<file path="src/rtl/eqn_code_lock.sv">
// Multi-digit programmable code lock: push1 programs a DIGITS-long code, push2 enters attempts,
// with synchronised button edges, idle-entry timeout and a lockout after repeated failures.
module eqn_code_lock #(
  parameter int unsigned WIDTH       = 4,
  parameter int unsigned DIGITS      = 4,
  parameter int unsigned MAX_TRIES   = 3,
  parameter int unsigned LOCK_CYCLES = 1000,
  parameter int unsigned TIMEOUT     = 5000
) (
  input  logic                         clk,
  input  logic                         rst_n,
  input  logic [WIDTH-1:0]             no,
  input  logic                         push1,
  input  logic                         push2,
  output logic                         ledpin,
  output logic                         err,
  output logic                         locked,
  output logic                         code_valid,
  output logic [$clog2(DIGITS+1)-1:0]  digit_idx
);

  localparam int unsigned IW   = $clog2(DIGITS + 1);
  localparam int unsigned AW   = (DIGITS > 1) ? $clog2(DIGITS) : 1;
  localparam int unsigned FW   = $clog2(MAX_TRIES + 1);
  localparam int unsigned CMAX = (TIMEOUT > LOCK_CYCLES) ? TIMEOUT : LOCK_CYCLES;
  localparam int unsigned CW   = $clog2(CMAX + 1);

  typedef enum logic [2:0] {
    S_IDLE,
    S_PROG,
    S_ENTER,
    S_OPEN,
    S_LOCKOUT
  } state_t;

  state_t                       state;
  logic [2:0]                   p1_sync;
  logic [2:0]                   p2_sync;
  logic [DIGITS-1:0][WIDTH-1:0] code;
  logic [DIGITS-1:0][WIDTH-1:0] shadow;
  logic                         mismatch;
  logic [FW-1:0]                fails;
  logic [CW-1:0]                cnt;

  logic          ev1, ev2, both, p1_only, p2_only;
  logic          prog_acc, enter_acc, last, mm_next, timeout_hit, lock_done;
  logic [AW-1:0] idx;

  // Rising edge seen at the second sync stage versus the third
  assign ev1     = p1_sync[1] & ~p1_sync[2];
  assign ev2     = p2_sync[1] & ~p2_sync[2];
  assign both    = ev1 & ev2;
  assign p1_only = ev1 & ~ev2;
  assign p2_only = ev2 & ~ev1;

  assign idx         = AW'(digit_idx);
  assign last        = (digit_idx == IW'(DIGITS - 1));
  assign prog_acc    = p1_only & ((state == S_IDLE) | (state == S_PROG));
  assign enter_acc   = p2_only & (((state == S_IDLE) & code_valid) | (state == S_ENTER));
  assign mm_next     = ((state == S_ENTER) & mismatch) | (no != code[idx]);
  assign timeout_hit = (cnt == CW'(TIMEOUT - 1));
  assign lock_done   = (cnt == CW'(LOCK_CYCLES - 1));

  always_ff @(posedge clk or negedge rst_n) begin
    if (!rst_n) begin
      p1_sync <= '0;
      p2_sync <= '0;
    end else begin
      p1_sync <= {p1_sync[1:0], push1};
      p2_sync <= {p2_sync[1:0], push2};
    end
  end

  // Control FSM with registered outputs
  always_ff @(posedge clk or negedge rst_n) begin
    if (!rst_n) begin
      state      <= S_IDLE;
      code       <= '0;
      shadow     <= '0;
      mismatch   <= 1'b0;
      fails      <= '0;
      cnt        <= '0;
      ledpin     <= 1'b0;
      err        <= 1'b0;
      locked     <= 1'b0;
      code_valid <= 1'b0;
      digit_idx  <= '0;
    end else begin
      err <= 1'b0;
      if (prog_acc) begin
        cnt <= '0;
        if (last) begin
          code       <= shadow;
          code[idx]  <= no;
          code_valid <= 1'b1;
          digit_idx  <= '0;
          state      <= S_IDLE;
        end else begin
          shadow[idx] <= no;
          digit_idx   <= digit_idx + IW'(1);
          state       <= S_PROG;
        end
      end else if (enter_acc) begin
        cnt <= '0;
        if (last) begin
          digit_idx <= '0;
          mismatch  <= 1'b0;
          if (!mm_next) begin
            state  <= S_OPEN;
            ledpin <= 1'b1;
            fails  <= '0;
          end else begin
            err <= 1'b1;
            if (fails == FW'(MAX_TRIES - 1)) begin
              fails  <= FW'(MAX_TRIES);
              state  <= S_LOCKOUT;
              locked <= 1'b1;
            end else begin
              fails <= fails + FW'(1);
              state <= S_IDLE;
            end
          end
        end else begin
          mismatch  <= mm_next;
          digit_idx <= digit_idx + IW'(1);
          state     <= S_ENTER;
        end
      end else begin
        case (state)
          S_IDLE: begin
            if (both | p2_only) err <= 1'b1;
          end
          S_PROG, S_ENTER: begin
            if (both | ((state == S_PROG) & p2_only) | ((state == S_ENTER) & p1_only))
              err <= 1'b1;
            // Abort leaves code, code_valid and fail count untouched
            if (timeout_hit) begin
              err       <= 1'b1;
              digit_idx <= '0;
              mismatch  <= 1'b0;
              cnt       <= '0;
              state     <= S_IDLE;
            end else begin
              cnt <= cnt + CW'(1);
            end
          end
          S_OPEN: begin
            if (both) begin
              err <= 1'b1;
            end else if (ev1 | ev2) begin
              ledpin <= 1'b0;
              state  <= S_IDLE;
            end
          end
          S_LOCKOUT: begin
            if (lock_done) begin
              cnt    <= '0;
              fails  <= '0;
              locked <= 1'b0;
              state  <= S_IDLE;
            end else begin
              cnt <= cnt + CW'(1);
            end
          end
          default: state <= S_IDLE;
        endcase
      end
    end
  end

endmodule

</file>
<file path="config.mk">
export PLATFORM = ihp-sg13g2
export DESIGN_NAME = eqn_code_lock
export DESIGN_NICKNAME = d
export VERILOG_FILES = /design/src/rtl/eqn_code_lock.sv
export SDC_FILE = /design/constraint.sdc
export NUM_CORES = 1
export LEC_CHECK = 0
export BUFFER_PORTS_ARGS = -buffer_cell sg13g2_buf_2
export CAP_MARGIN = 15
export CELL_PAD_IN_SITES_DETAIL_PLACEMENT = 1
export CELL_PAD_IN_SITES_GLOBAL_PLACEMENT = 1
export CORE_MARGIN = 20
export CORE_UTILIZATION = 30
export DETAILED_ROUTE_END_ITERATION = 10
export PLACE_DENSITY_LB_ADDON = 0.25
export SYNTH_ARGS = -nofsm -noshare
export SYNTH_HDL_FRONTEND = slang
export SYNTH_SLANG_ARGS = --single-unit
</file>
<file path="constraint.sdc">
create_clock -name clk -period 3.1 [get_ports clk]
set_input_delay 0.31 -clock clk [delete_from_list [all_inputs] [get_ports clk]]
set_output_delay 0.31 -clock clk [all_outputs]
set_load 0.02 [all_outputs]
</file>
==> results of run 1 <==
[sequential cells by signal (all words and copies together) (netlist names), 2 cells and up]
signal	cells
shadow	12
state	3
cnt	13
p2_sync	3
code	16
p1_sync	3
fails	2
digit_idx	3
[per-layer routing]
layer	track usage, %	part of all wire, %	vias up
Metal3	7.23	46	14
Metal4	0	0.36	0
Metal5	0	0	-
Metal1	-	-	1039
Metal2	10.6	54	937
[cell usage in the layout (no fill, tap or decap), types with 4 or more instances in the layout]
cell | Yosys | layout
buf_8 | 2 | 16
xnor2_1 | 6 | 6
a21o_1 | 6 | 6
dfrbpq_1 | 60 | 60
nand2_1 | 22 | 22
and2_1 | 5 | 5
nor2_1 | 27 | 27
xor2_1 | 13 | 13
a21oi_1 | 5 | 5
buf_1 | 5 | 17
inv_1 | 6 | 10
nor3_1 | 5 | 5
nand4_1 | 5 | 5
nand2b_1 | 5 | 5
mux4_1 | 4 | 4
mux2_1 | 41 | 41
nand3_1 | 9 | 9
o21ai_1 | 6 | 6
buf_2 | 4 | 14
[kinds of logic (layout without fill, tap and decap cells)]
kind of cell / count (synthesis) / in the layout / synth area share [%]
compound gates: 19 / 19 / 3.78
xor+xnor: 19 / 19 / 5.09
buf+inv: 21 / 58 / 3.88
flops: 60 / 60 / 54.2
mux: 45 / 45 / 16.5
simple gates: 100 / 100 / 16.5
[critical path: stages, from the launching register on]
cell	delay (ns)
dfrbpq_1	0.26
buf_1	0.22
mux4_1	0.28
xnor2_1	0.09
nand3_1	0.11
nor2_1	0.24
nand3_1	0.16
a21oi_1	0.10
[worst paths after layout]
path / end / slack [ns]
max: ledpin$_DFFE_PN0P_ / 1.51
min in group asynchronous: p1_sync[0]$_DFF_PN0_ / 0.18
max reg2reg: ledpin$_DFFE_PN0P_ / 1.51
min reg2reg: p1_sync[1]$_DFF_PN0_ / 0.19
max in group asynchronous: code[5]$_DFFE_PN0P_ / 2.11
min: p1_sync[0]$_DFF_PN0_ / 0.07
[layout make-up]
type / instances / area [um^2] / share of cell area [%]
Inverter: 6 / 32.7 / 0.553
Sequential cell: 60 / 2940 / 49.7
Clock buffer: 17 / 392 / 6.63
Multi-Input combinational cell: 183 / 2270 / 38.5
Clock inverter: 4 / 21.8 / 0.368
Timing Repair Buffer: 31 / 250 / 4.24
[where the power goes]
part	internal (mW)	total (mW)	switching [mW]
Clock	0.392	0.621	0.229
Combinational	0.366	0.657	0.291
Sequential	1.41	1.53	0.119
Total	2.17	2.80	0.638
[stage by stage]
step	power (mW)	instances	utilization, %	hold WS [ns]
2_1_floorplan	2.06	264	-	0.184
4_1_cts	2.83	301	34.3	0.0545
3_5_place_dp	2.20	280	31.9	0.186
6_report	2.80	301	34.3	0.0708
3_3_place_gp	2.20	280	31.9	0.186
5_1_grt	2.95	301	34.3	0.0410
==> run_results.csv, run 1 <==
group,metric,value,unit
logic_synthesis,synth_common_cells,"dfrbpq_1 (60), mux2_1 (41), nor2_1 (27)",
timing,clock_skew,0.00427,ns
floorplan,die_w,174,um
timing,period_share,51.4,%
logic_synthesis,synth.avg_cell_area,20.5,um^2
drt,dr.pass1.iters,4,
drt,viasPerCell,6.61,
worst_hold_path,hp-start,"push1",
timing,hold_violations,0,
status,violations,"max-fanout violations",
grt,antenna_found_initial,0,
timing,rsz0062_at_grt,"false",
critical_path,regToRegStartpoint,"digit_idx[1]$_DFFE_PN0P_",
clock_network,htree_levels,4,
logic_synthesis,post-synth-top-count-cell,"dfrbpq_1",
logic_synthesis,syn_nets,272,
floorplan,die_h,174,um
timing,worst_pin_slew,0.352,ns
critical_path,cp_max_fo,8,
final_layout,final_nets,307,
floorplan,core_area,17200,um^2
clock_network,clock_tree.buffer_depth,2,
drt,wire_per_inst,29.9,um
run,maxCapViolations,0,
clock_network,numClockSinks,60,
placed_design,globalplace.congestion,0.468,
critical_path,critical_path_class,"reg -> reg",
worst_hold_path,hold_path_depth,1,
drt,wirelength,9.00,mm
clock_network,cts_root_buf,"buf_4",
grt,grt_use_total,4.36,%
timing,slew_headroom,85.9,%
critical_path,r2r_cells,7,
pwr,p_per_area,474,nW/um^2
drt,remaining_drc_errors,0,
timing,max_freq,0.628,GHz
floorplan,taps,0,
timing,fin_setup_tns,0,ns
drt,dr_wl_metal3,4.14,mm
final_layout,drive_above_1_share,12.0,%
drt,wl_metal4,32,um
status,status,"complete, but fails checks",
critical_path,crit_required,3.30,ns
final_layout,diodes,0,
placed_design,dp_hpwl,6.60,mm
timing,layout_setup_ws,1.51,ns
critical_path,start_kind,"register",
critical_path,arrival,1.80,ns
logic_synthesis,syn-cell-area,5420,um^2
logic_synthesis,synthFlopType,"dfrbpq_1",
final_layout,design_area,5910,um^2
clock_network,cts_hold_buffers,0,
clock_network,clk_pin_slew,0.03,ns
placed_design,postPlaceCellArea,5500,um^2
grt,grt_pass1_vias,2299,
logic_synthesis,yosysTopAreaCell,"dfrbpq_1",
timing,drv_slew,0,
drt,drt_iter0_markers,65,
logic_synthesis,synth_area_leaders,"dfrbpq_1 (54%), mux2_1 (14%), nor2_1 (3.6%)",
logic_synthesis,synth_top_cell_area_share,54.2,%
logic_synthesis,synth_cell_types,32,
timing,drv_fanout,1,
grt,grt_pass1_wl,14.8,mm
final_layout,area_growth,8.97,%
floorplan,rows,34,
floorplan,ioPinCount,15,
clock_network,cts_buffers,17,
clock_network,cts_resized,0,
pwr,p_leak,717,nW
drt,wirelength_metal2,4.83,mm
placed_design,dp_worst_setup_slack,1.54,ns
drt,via_count,1990,
worst_hold_path,hp-class,"in -> reg",
pwr,peakVddDrop,0.00368,V
final_layout,fill_cells,1173,
grt,grt.overflow.total,0,
floorplan,die_area,30400,um^2
clock_network,clock_latency,0.33,ns
placed_design,port_buffers,14,
timing,setup_violations,0,
timing,layout_min_cycle_time,1.59,ns
logic_synthesis,yosys_warnings,1,
floorplan,start_util,31.5,%
clock_network,cts_setup_buffers,0,
logic_synthesis,ys_seq_elements,60,
drt,ant_nets,0,
critical_path,critPathLaunch,"digit_idx[1]$_DFFE_PN0P_",
logic_synthesis,yosysSeqAreaShare,54.2,%
critical_path,endpoint_kind,"register",
logic_synthesis,syn-instance-count,264,
grt,grt_max_degree,17,
clock_network,cts_tree,"built",
Power figures use the tool's default switching activity.
==> inputs of run 2 (changes only) <==
Clock period 3.1 ns to 1.47 ns, I/O delays scaled along.
==> run 2 against run 1 <==
Effect of this change: the run still ends with max-fanout violations unresolved; count of clock-buffer cells in the layout is the same; clock power grew 110%; worst hold slack lost 0.0079 ns; core utilization grew 0.77 points; sequential share of layout area shrank 1.1 points; sequential power grew 110%; worst setup slack lost 1.4 ns; total power grew 110%; die area is the same; critical path type unchanged; largest cell class unchanged; largest power group unchanged.
==> run_results.csv, run 2 (same netlist as run 1, synthesis figures left out) <==
group,metric,value,unit
critical_path,arrival,1.57,ns
critical_path,r2r-end,"shadow[4]$_DFFE_PN0P_",
placed_design,globalplace.congestion,0.468,
timing,period_share,92.3,%
pwr,p_clk_share,21.8,%
final_layout,utilization,35.1,%
drt,wl_metal4,43,um
placed_design,dp_hpwl,6.78,mm
floorplan,die_area,30400,um^2
floorplan,start_util,31.5,%
critical_path,r2r_setup_slack,0.11,ns
grt,grt.overflow.total,0,
grt,grt_pass1_vias,2257,
drt,wirelength_metal2,4.72,mm
pwr,power.total,5.94,mW
pwr,p_per_area,983,nW/um^2
floorplan,die_h,174,um
pwr,power_frac_comb,23.7,%
final_layout,largest_register_ffs,16,
critical_path,cpMaxStageDelayCell,"nor4_2",
floorplan,rows,34,
drt,remaining_drc_errors,0,
final_layout,mostFrequentLayoutCell,"dfrbpq_1",
worst_hold_path,hp-class,"in -> async",
final_layout,final_nets,320,
timing,fin_setup_tns,0,ns
clock_network,clk_pin_slew,0.03,ns
timing,hold_violations,0,
critical_path,critical_path_class,"reg -> reg",
drt,dr.pass1.iters,4,
critical_path,regToRegStartpoint,"p1_sync[2]$_DFF_PN0_",
pwr,p_int,4.60,mW
clock_network,clock_tree.buffer_depth,2,
drt,viasPerCell,6.39,
drt,drt_iter0_markers,65,
grt,grt_max_degree,17,
clock_network,htree_levels,4,
critical_path,r2r_cells,6,
drt,via_count,2005,
placed_design,dp_cells,290,
drt,dr_wl_metal3,4.25,mm
pwr,power_frac_seq,54.5,%
status,status,"complete, but fails checks",
clock_network,numClockSinks,60,
clock_network,cts_tree,"built",
final_layout,layout_common_cells,"dfrbpq_1 (59), mux2_1 (41), nor2_1 (26), buf_1 (26), nand2_1 (22)",
timing,max_freq,0.737,GHz
floorplan,core_area,17200,um^2
timing,hold_slack,0.0629,ns
grt,grt_pass1_wl,14.6,mm
critical_path,path_cells,"nand2b_2 > nor4_2 > buf_1 > nand3b_1 > buf_1 > mux2_1",
pwr,peakVddDrop,0.00654,V
timing,worst_pin_slew,0.295,ns
run,maxCapViolations,0,
drt,ant_nets,0,
critical_path,cp_max_fo,6,
timing,setup_violations,0,
final_layout,area_growth,11.4,%
timing,rsz0062_at_grt,"false",
grt,antenna_found_initial,0,
final_layout,instances_no_fill,314,
critical_path,crit_top_cell,"buf_1",
timing,layout_min_cycle_time,1.36,ns
timing,slew_headroom,88.2,%
critical_path,endpoint_kind,"register",
critical_path,start_kind,"register",
pwr,swShare,22.6,%
critical_path,crit_required,1.68,ns
final_layout,diodes,0,
drt,highest_layer,"Metal4",
floorplan,taps,0,
clock_network,clock_latency,0.33,ns
critical_path,critPathMaxStageDelay,0.31,ns
grt,grt_use_total,4.32,%
timing,drv_fanout,1,
final_layout,top_register,"code",
critical_path,cpLargestDelayFamily,"simple AND/OR/NAND/NOR gates",
timing,clock_skew,0.00644,ns
clock_network,cts_root_buf,"buf_4",
clock_network,cts_buffers,17,
drt,wire_per_inst,28.7,um
status,violations,"max-fanout violations",
floorplan,die_w,174,um
floorplan,ioPinCount,15,
critical_path,critical_path_buf_inv_count,2,
drt,wirelength,9.02,mm
pwr,p_leak,707,nW
final_layout,drive_above_1_share,12.7,%
timing,drv_slew,0,
pwr,p_sw,1.34,mW
final_layout,largestRegisters,"code: 16 flops, cnt: 13 flops, shadow: 12 flops",
placed_design,port_buffers,14,
## run 2: cell count changes in the layout (fill, tap and decap cells not counted)
| cell | change |
|---|---|
| dlygate4sd3_1 | +2 |
| buf_1 | +9 |
| dfrbpq_2 | +1 |
| buf_4 | +2 |
| nor2_1 | -1 |
| dfrbpq_1 | -1 |
| nor2_2 | +1 |
## run 2: worst max path at each step
| stage | startpoint | to | depth (start not counted) |
|---|---|---|---|
| 2_1_floorplan | digit_idx[1]$_DFFE_PN0P_ | fails[1]$_DFFE_PN0P_ | 7 |
| 3_3_place_gp | digit_idx[1]$_DFFE_PN0P_ | fails[1]$_DFFE_PN0P_ | 6 |
| 3_5_place_dp | digit_idx[1]$_DFFE_PN0P_ | ledpin$_DFFE_PN0P_ | 6 |
| 4_1_cts | digit_idx[1]$_DFFE_PN0P_ | ledpin$_DFFE_PN0P_ | 6 |
| 5_1_grt | p2_sync[1]$_DFF_PN0_ | cnt[6]$_DFFE_PN0P_ | 6 |
| 6_report | p1_sync[2]$_DFF_PN0_ | shadow[4]$_DFFE_PN0P_ | 6 |
## run 2: final cells by class
| cell class | count | area (um^2) |
|---|---|---|
| inverters | 6 | 32.7 |
| clock inverters | 4 | 21.8 |
| clock buffers | 17 | 392 |
| repair buffers | 44 | 377 |
| flip-flops and latches | 60 | 2940 |
| multi-input cells | 183 | 2280 |
| fillers | 1170 | 11200 |
## run 2: metal layers
layer	track usage, %	vias up
Metal5	0	-
Metal4	0	0
Metal3	7.35	8
Metal2	10.3	933
Metal1	-	1064
## run 2: power by group through the flow
| stage | clock network [mW] | logic [mW] | registers (mW) |
|---|---|---|---|
| after floorplan | 0 | 1.15 | 3.18 |
| after global placement | 0 | 1.39 | 3.27 |
| after detailed placement | 0 | 1.41 | 3.27 |
| after CTS | 1.33 | 1.42 | 3.25 |
| after global routing | 1.40 | 1.55 | 3.29 |
| final | 1.29 | 1.41 | 3.24 |
## run 2: per-stage QoR
stage	setup WS [ns]	instance area, um^2
CTS	0.0227	6030
finish	0.113	6040
floorplan	0.146	5420
detailed placement	0.0310	5580
global route	0.00921	6040
global placement	0.0705	5580
## run 2: what timing repair did
action / CTS / global route
gates resized for setup: 0 / 2
setup buffers: 0 / 1
hold buffers: 2 / 0
setup endpoints to repair: 0 / 9
hold endpoints to repair: 2 / 0
==> inputs of run 3 (changes only) <==
Clock period 1.47 ns to 1.5 ns, I/O delays scaled along.
==> run 3 against run 2 <==
Effect of this change: global-route usage up 0.15 points; count of clock-buffer cells in the layout unchanged; final cell count down 0.32%; die area unchanged; largest power group unchanged; the flow still finishes with violations (max-fanout violations); register-to-register slack better by 0.04 ns.
==> run_results.csv, run 3 (same netlist as run 1, synthesis figures left out) <==
group,metric,value,unit
clock_network,htree_levels,4,
timing,hold_violations,0,
drt,wirelength_metal2,4.76,mm
pwr,p_leak,707,nW
critical_path,cp_max_fo,7,
final_layout,instances_no_fill,313,
clock_network,cts_tree,"built",
run,maxCapViolations,0,
critical_path,r2r_setup_slack,0.15,ns
status,violations,"max-fanout violations",
clock_network,numClockSinks,60,
grt,grt_max_degree,17,
drt,wl_metal4,84,um
clock_network,cts_setup_buffers,0,
timing,max_freq,0.740,GHz
timing,clock_skew,0.00335,ns
timing,fin_setup_tns,0,ns
timing,layout_min_cycle_time,1.35,ns
grt,antenna_found_initial,0,
timing,rsz0062_at_grt,"false",
final_layout,final_nets,319,
critical_path,r2r_cells,6,
final_layout,layout_common_cells,"dfrbpq_1 (60), mux2_1 (41), nor2_1 (26)",
pwr,peakVddDrop,0.0101,V
floorplan,die_w,174,um
status,status,"complete, but fails checks",
timing,drv_fanout,1,
placed_design,dp_hpwl,6.80,mm
timing,drv_slew,0,
clock_network,clk_pin_slew,0.03,ns
pwr,power.total,5.83,mW
timing,setup_violations,0,
grt,grt_pass1_wl,15.0,mm
pwr,p_per_area,968,nW/um^2
final_layout,utilization,35.0,%
critical_path,crit_required,1.71,ns
placed_design,globalplace.congestion,0.468,
floorplan,die_area,30400,um^2
clock_network,cts_buffers,17,
final_layout,mostFrequentLayoutCell,"dfrbpq_1",
floorplan,rows,34,
critical_path,r2r-end,"cnt[7]$_DFFE_PN0P_",
critical_path,cpMaxStageDelayCell,"nor4_2",
grt,grt.overflow.total,0,
critical_path,start_kind,"register",
drt,dr.pass1.iters,4,
final_layout,largest_register_ffs,16,
clock_network,clock_tree.buffer_depth,2,
drt,wire_per_inst,29.1,um
floorplan,start_util,31.5,%
drt,drt_iter0_markers,87,
drt,wirelength,9.11,mm
critical_path,critical_path_class,"reg -> reg",
final_layout,drive_above_1_share,12.5,%
timing,slew_headroom,86.1,%
clock_network,clock_latency,0.33,ns
grt,grt_pass1_vias,2292,
timing,worst_pin_slew,0.348,ns
critical_path,critPathMaxStageDelay,0.32,ns
drt,remaining_drc_errors,0,
critical_path,regToRegStartpoint,"p1_sync[2]$_DFF_PN0_",
critical_path,path_cells,"nand2b_2 > nor4_2 > or3_1 > nand4_1 > xor2_1 > nor2_1",
placed_design,dp_cells,290,
grt,grt_use_total,4.47,%
critical_path,critPathLaunch,"p1_sync[2]$_DFF_PN0_",
drt,ant_nets,0,
drt,via_count,1992,
final_layout,area_growth,11.1,%
floorplan,ioPinCount,15,
floorplan,die_h,174,um
final_layout,top_register,"code",
critical_path,arrival,1.56,ns
clock_network,cts_root_buf,"buf_4",
drt,viasPerCell,6.36,
drt,dr_wl_metal3,4.27,mm
floorplan,taps,0,
final_layout,largestRegisters,"code: 16 flops, cnt: 13 flops, shadow: 12 flops",
worst_hold_path,hp-class,"in -> async",
placed_design,port_buffers,14,
critical_path,endpoint_kind,"register",
critical_path,crit_path_end,"cnt[7]$_DFFE_PN0P_",
final_layout,diodes,0,
timing,period_share,90.0,%
floorplan,core_area,17200,um^2
## run 3: cell count changes in the layout (fill, tap and decap cells not counted), sizes merged
cell | previous run | this run
buf | 59 | 58
## run 3: worst min path at each step
| stage | from | endpoint | slack [ns] | depth (start not counted) |
|---|---|---|---|---|
| 2_1_floorplan | push1 | p1_sync[0]$_DFF_PN0_ | 0.18 | 0 |
| 3_3_place_gp | p1_sync[0]$_DFF_PN0_ | p1_sync[1]$_DFF_PN0_ | 0.18 | 0 |
| 3_5_place_dp | p2_sync[0]$_DFF_PN0_ | p2_sync[1]$_DFF_PN0_ | 0.18 | 0 |
| 4_1_cts | rst_n | p1_sync[0]$_DFF_PN0_ | 0.06 | 1 |
| 5_1_grt | rst_n | p1_sync[0]$_DFF_PN0_ | 0.04 | 1 |
| 6_report | rst_n | p1_sync[0]$_DFF_PN0_ | 0.06 | 1 |
## run 3: report_power, final
group / total, mW / internal, mW / switching (mW)
Sequential: 3.17 / 2.91 / 0.260
Clock: 1.28 / 0.810 / 0.471
Combinational: 1.38 / 0.785 / 0.596
Total: 5.83 / 4.50 / 1.33
## run 3: worst max-delay path: cells and delay by family, from the launching register on
family,cells,cell delay (ns)
simple gates,5,0.93
flops,1,0.16
xor+xnor,1,0.13
## run 3: routing by layer
metal / global-route usage, % / part of all wire [%] / vias up
Metal5: 0 / 0 / -
Metal4: 0 / 0.92 / 0
Metal3: 7.45 / 47 / 14
Metal2: 10.8 / 52 / 913
Metal1: - / - / 1065
## run 3: timing repair
action,4_1_cts,5_1_grt
resized for setup,0,1
hold buffers,2,0
setup endpoints to repair,0,5
endpoints found under the hold margin,2,0
## run 3: final cells by class
class                      count  area (um^2)
clock inverter                 4         21.8
clock buffer                  17          392
timing repair buffer          43          365
sequential                    60         2940
fill                        1182        11200
inverter                       6         32.7
multi-input combinational    183         2280
## run 3: through the flow
stage               hold slack (ns)  setup slack (ns)  instance area [um^2]
finish                       0.0551             0.149                  6030
global route                 0.0426            0.0233                  6030
CTS                          0.0562            0.0405                  6020
detailed placement            0.185            0.0598                  5580
global placement              0.184             0.106                  5580
floorplan                     0.182             0.176                  5420
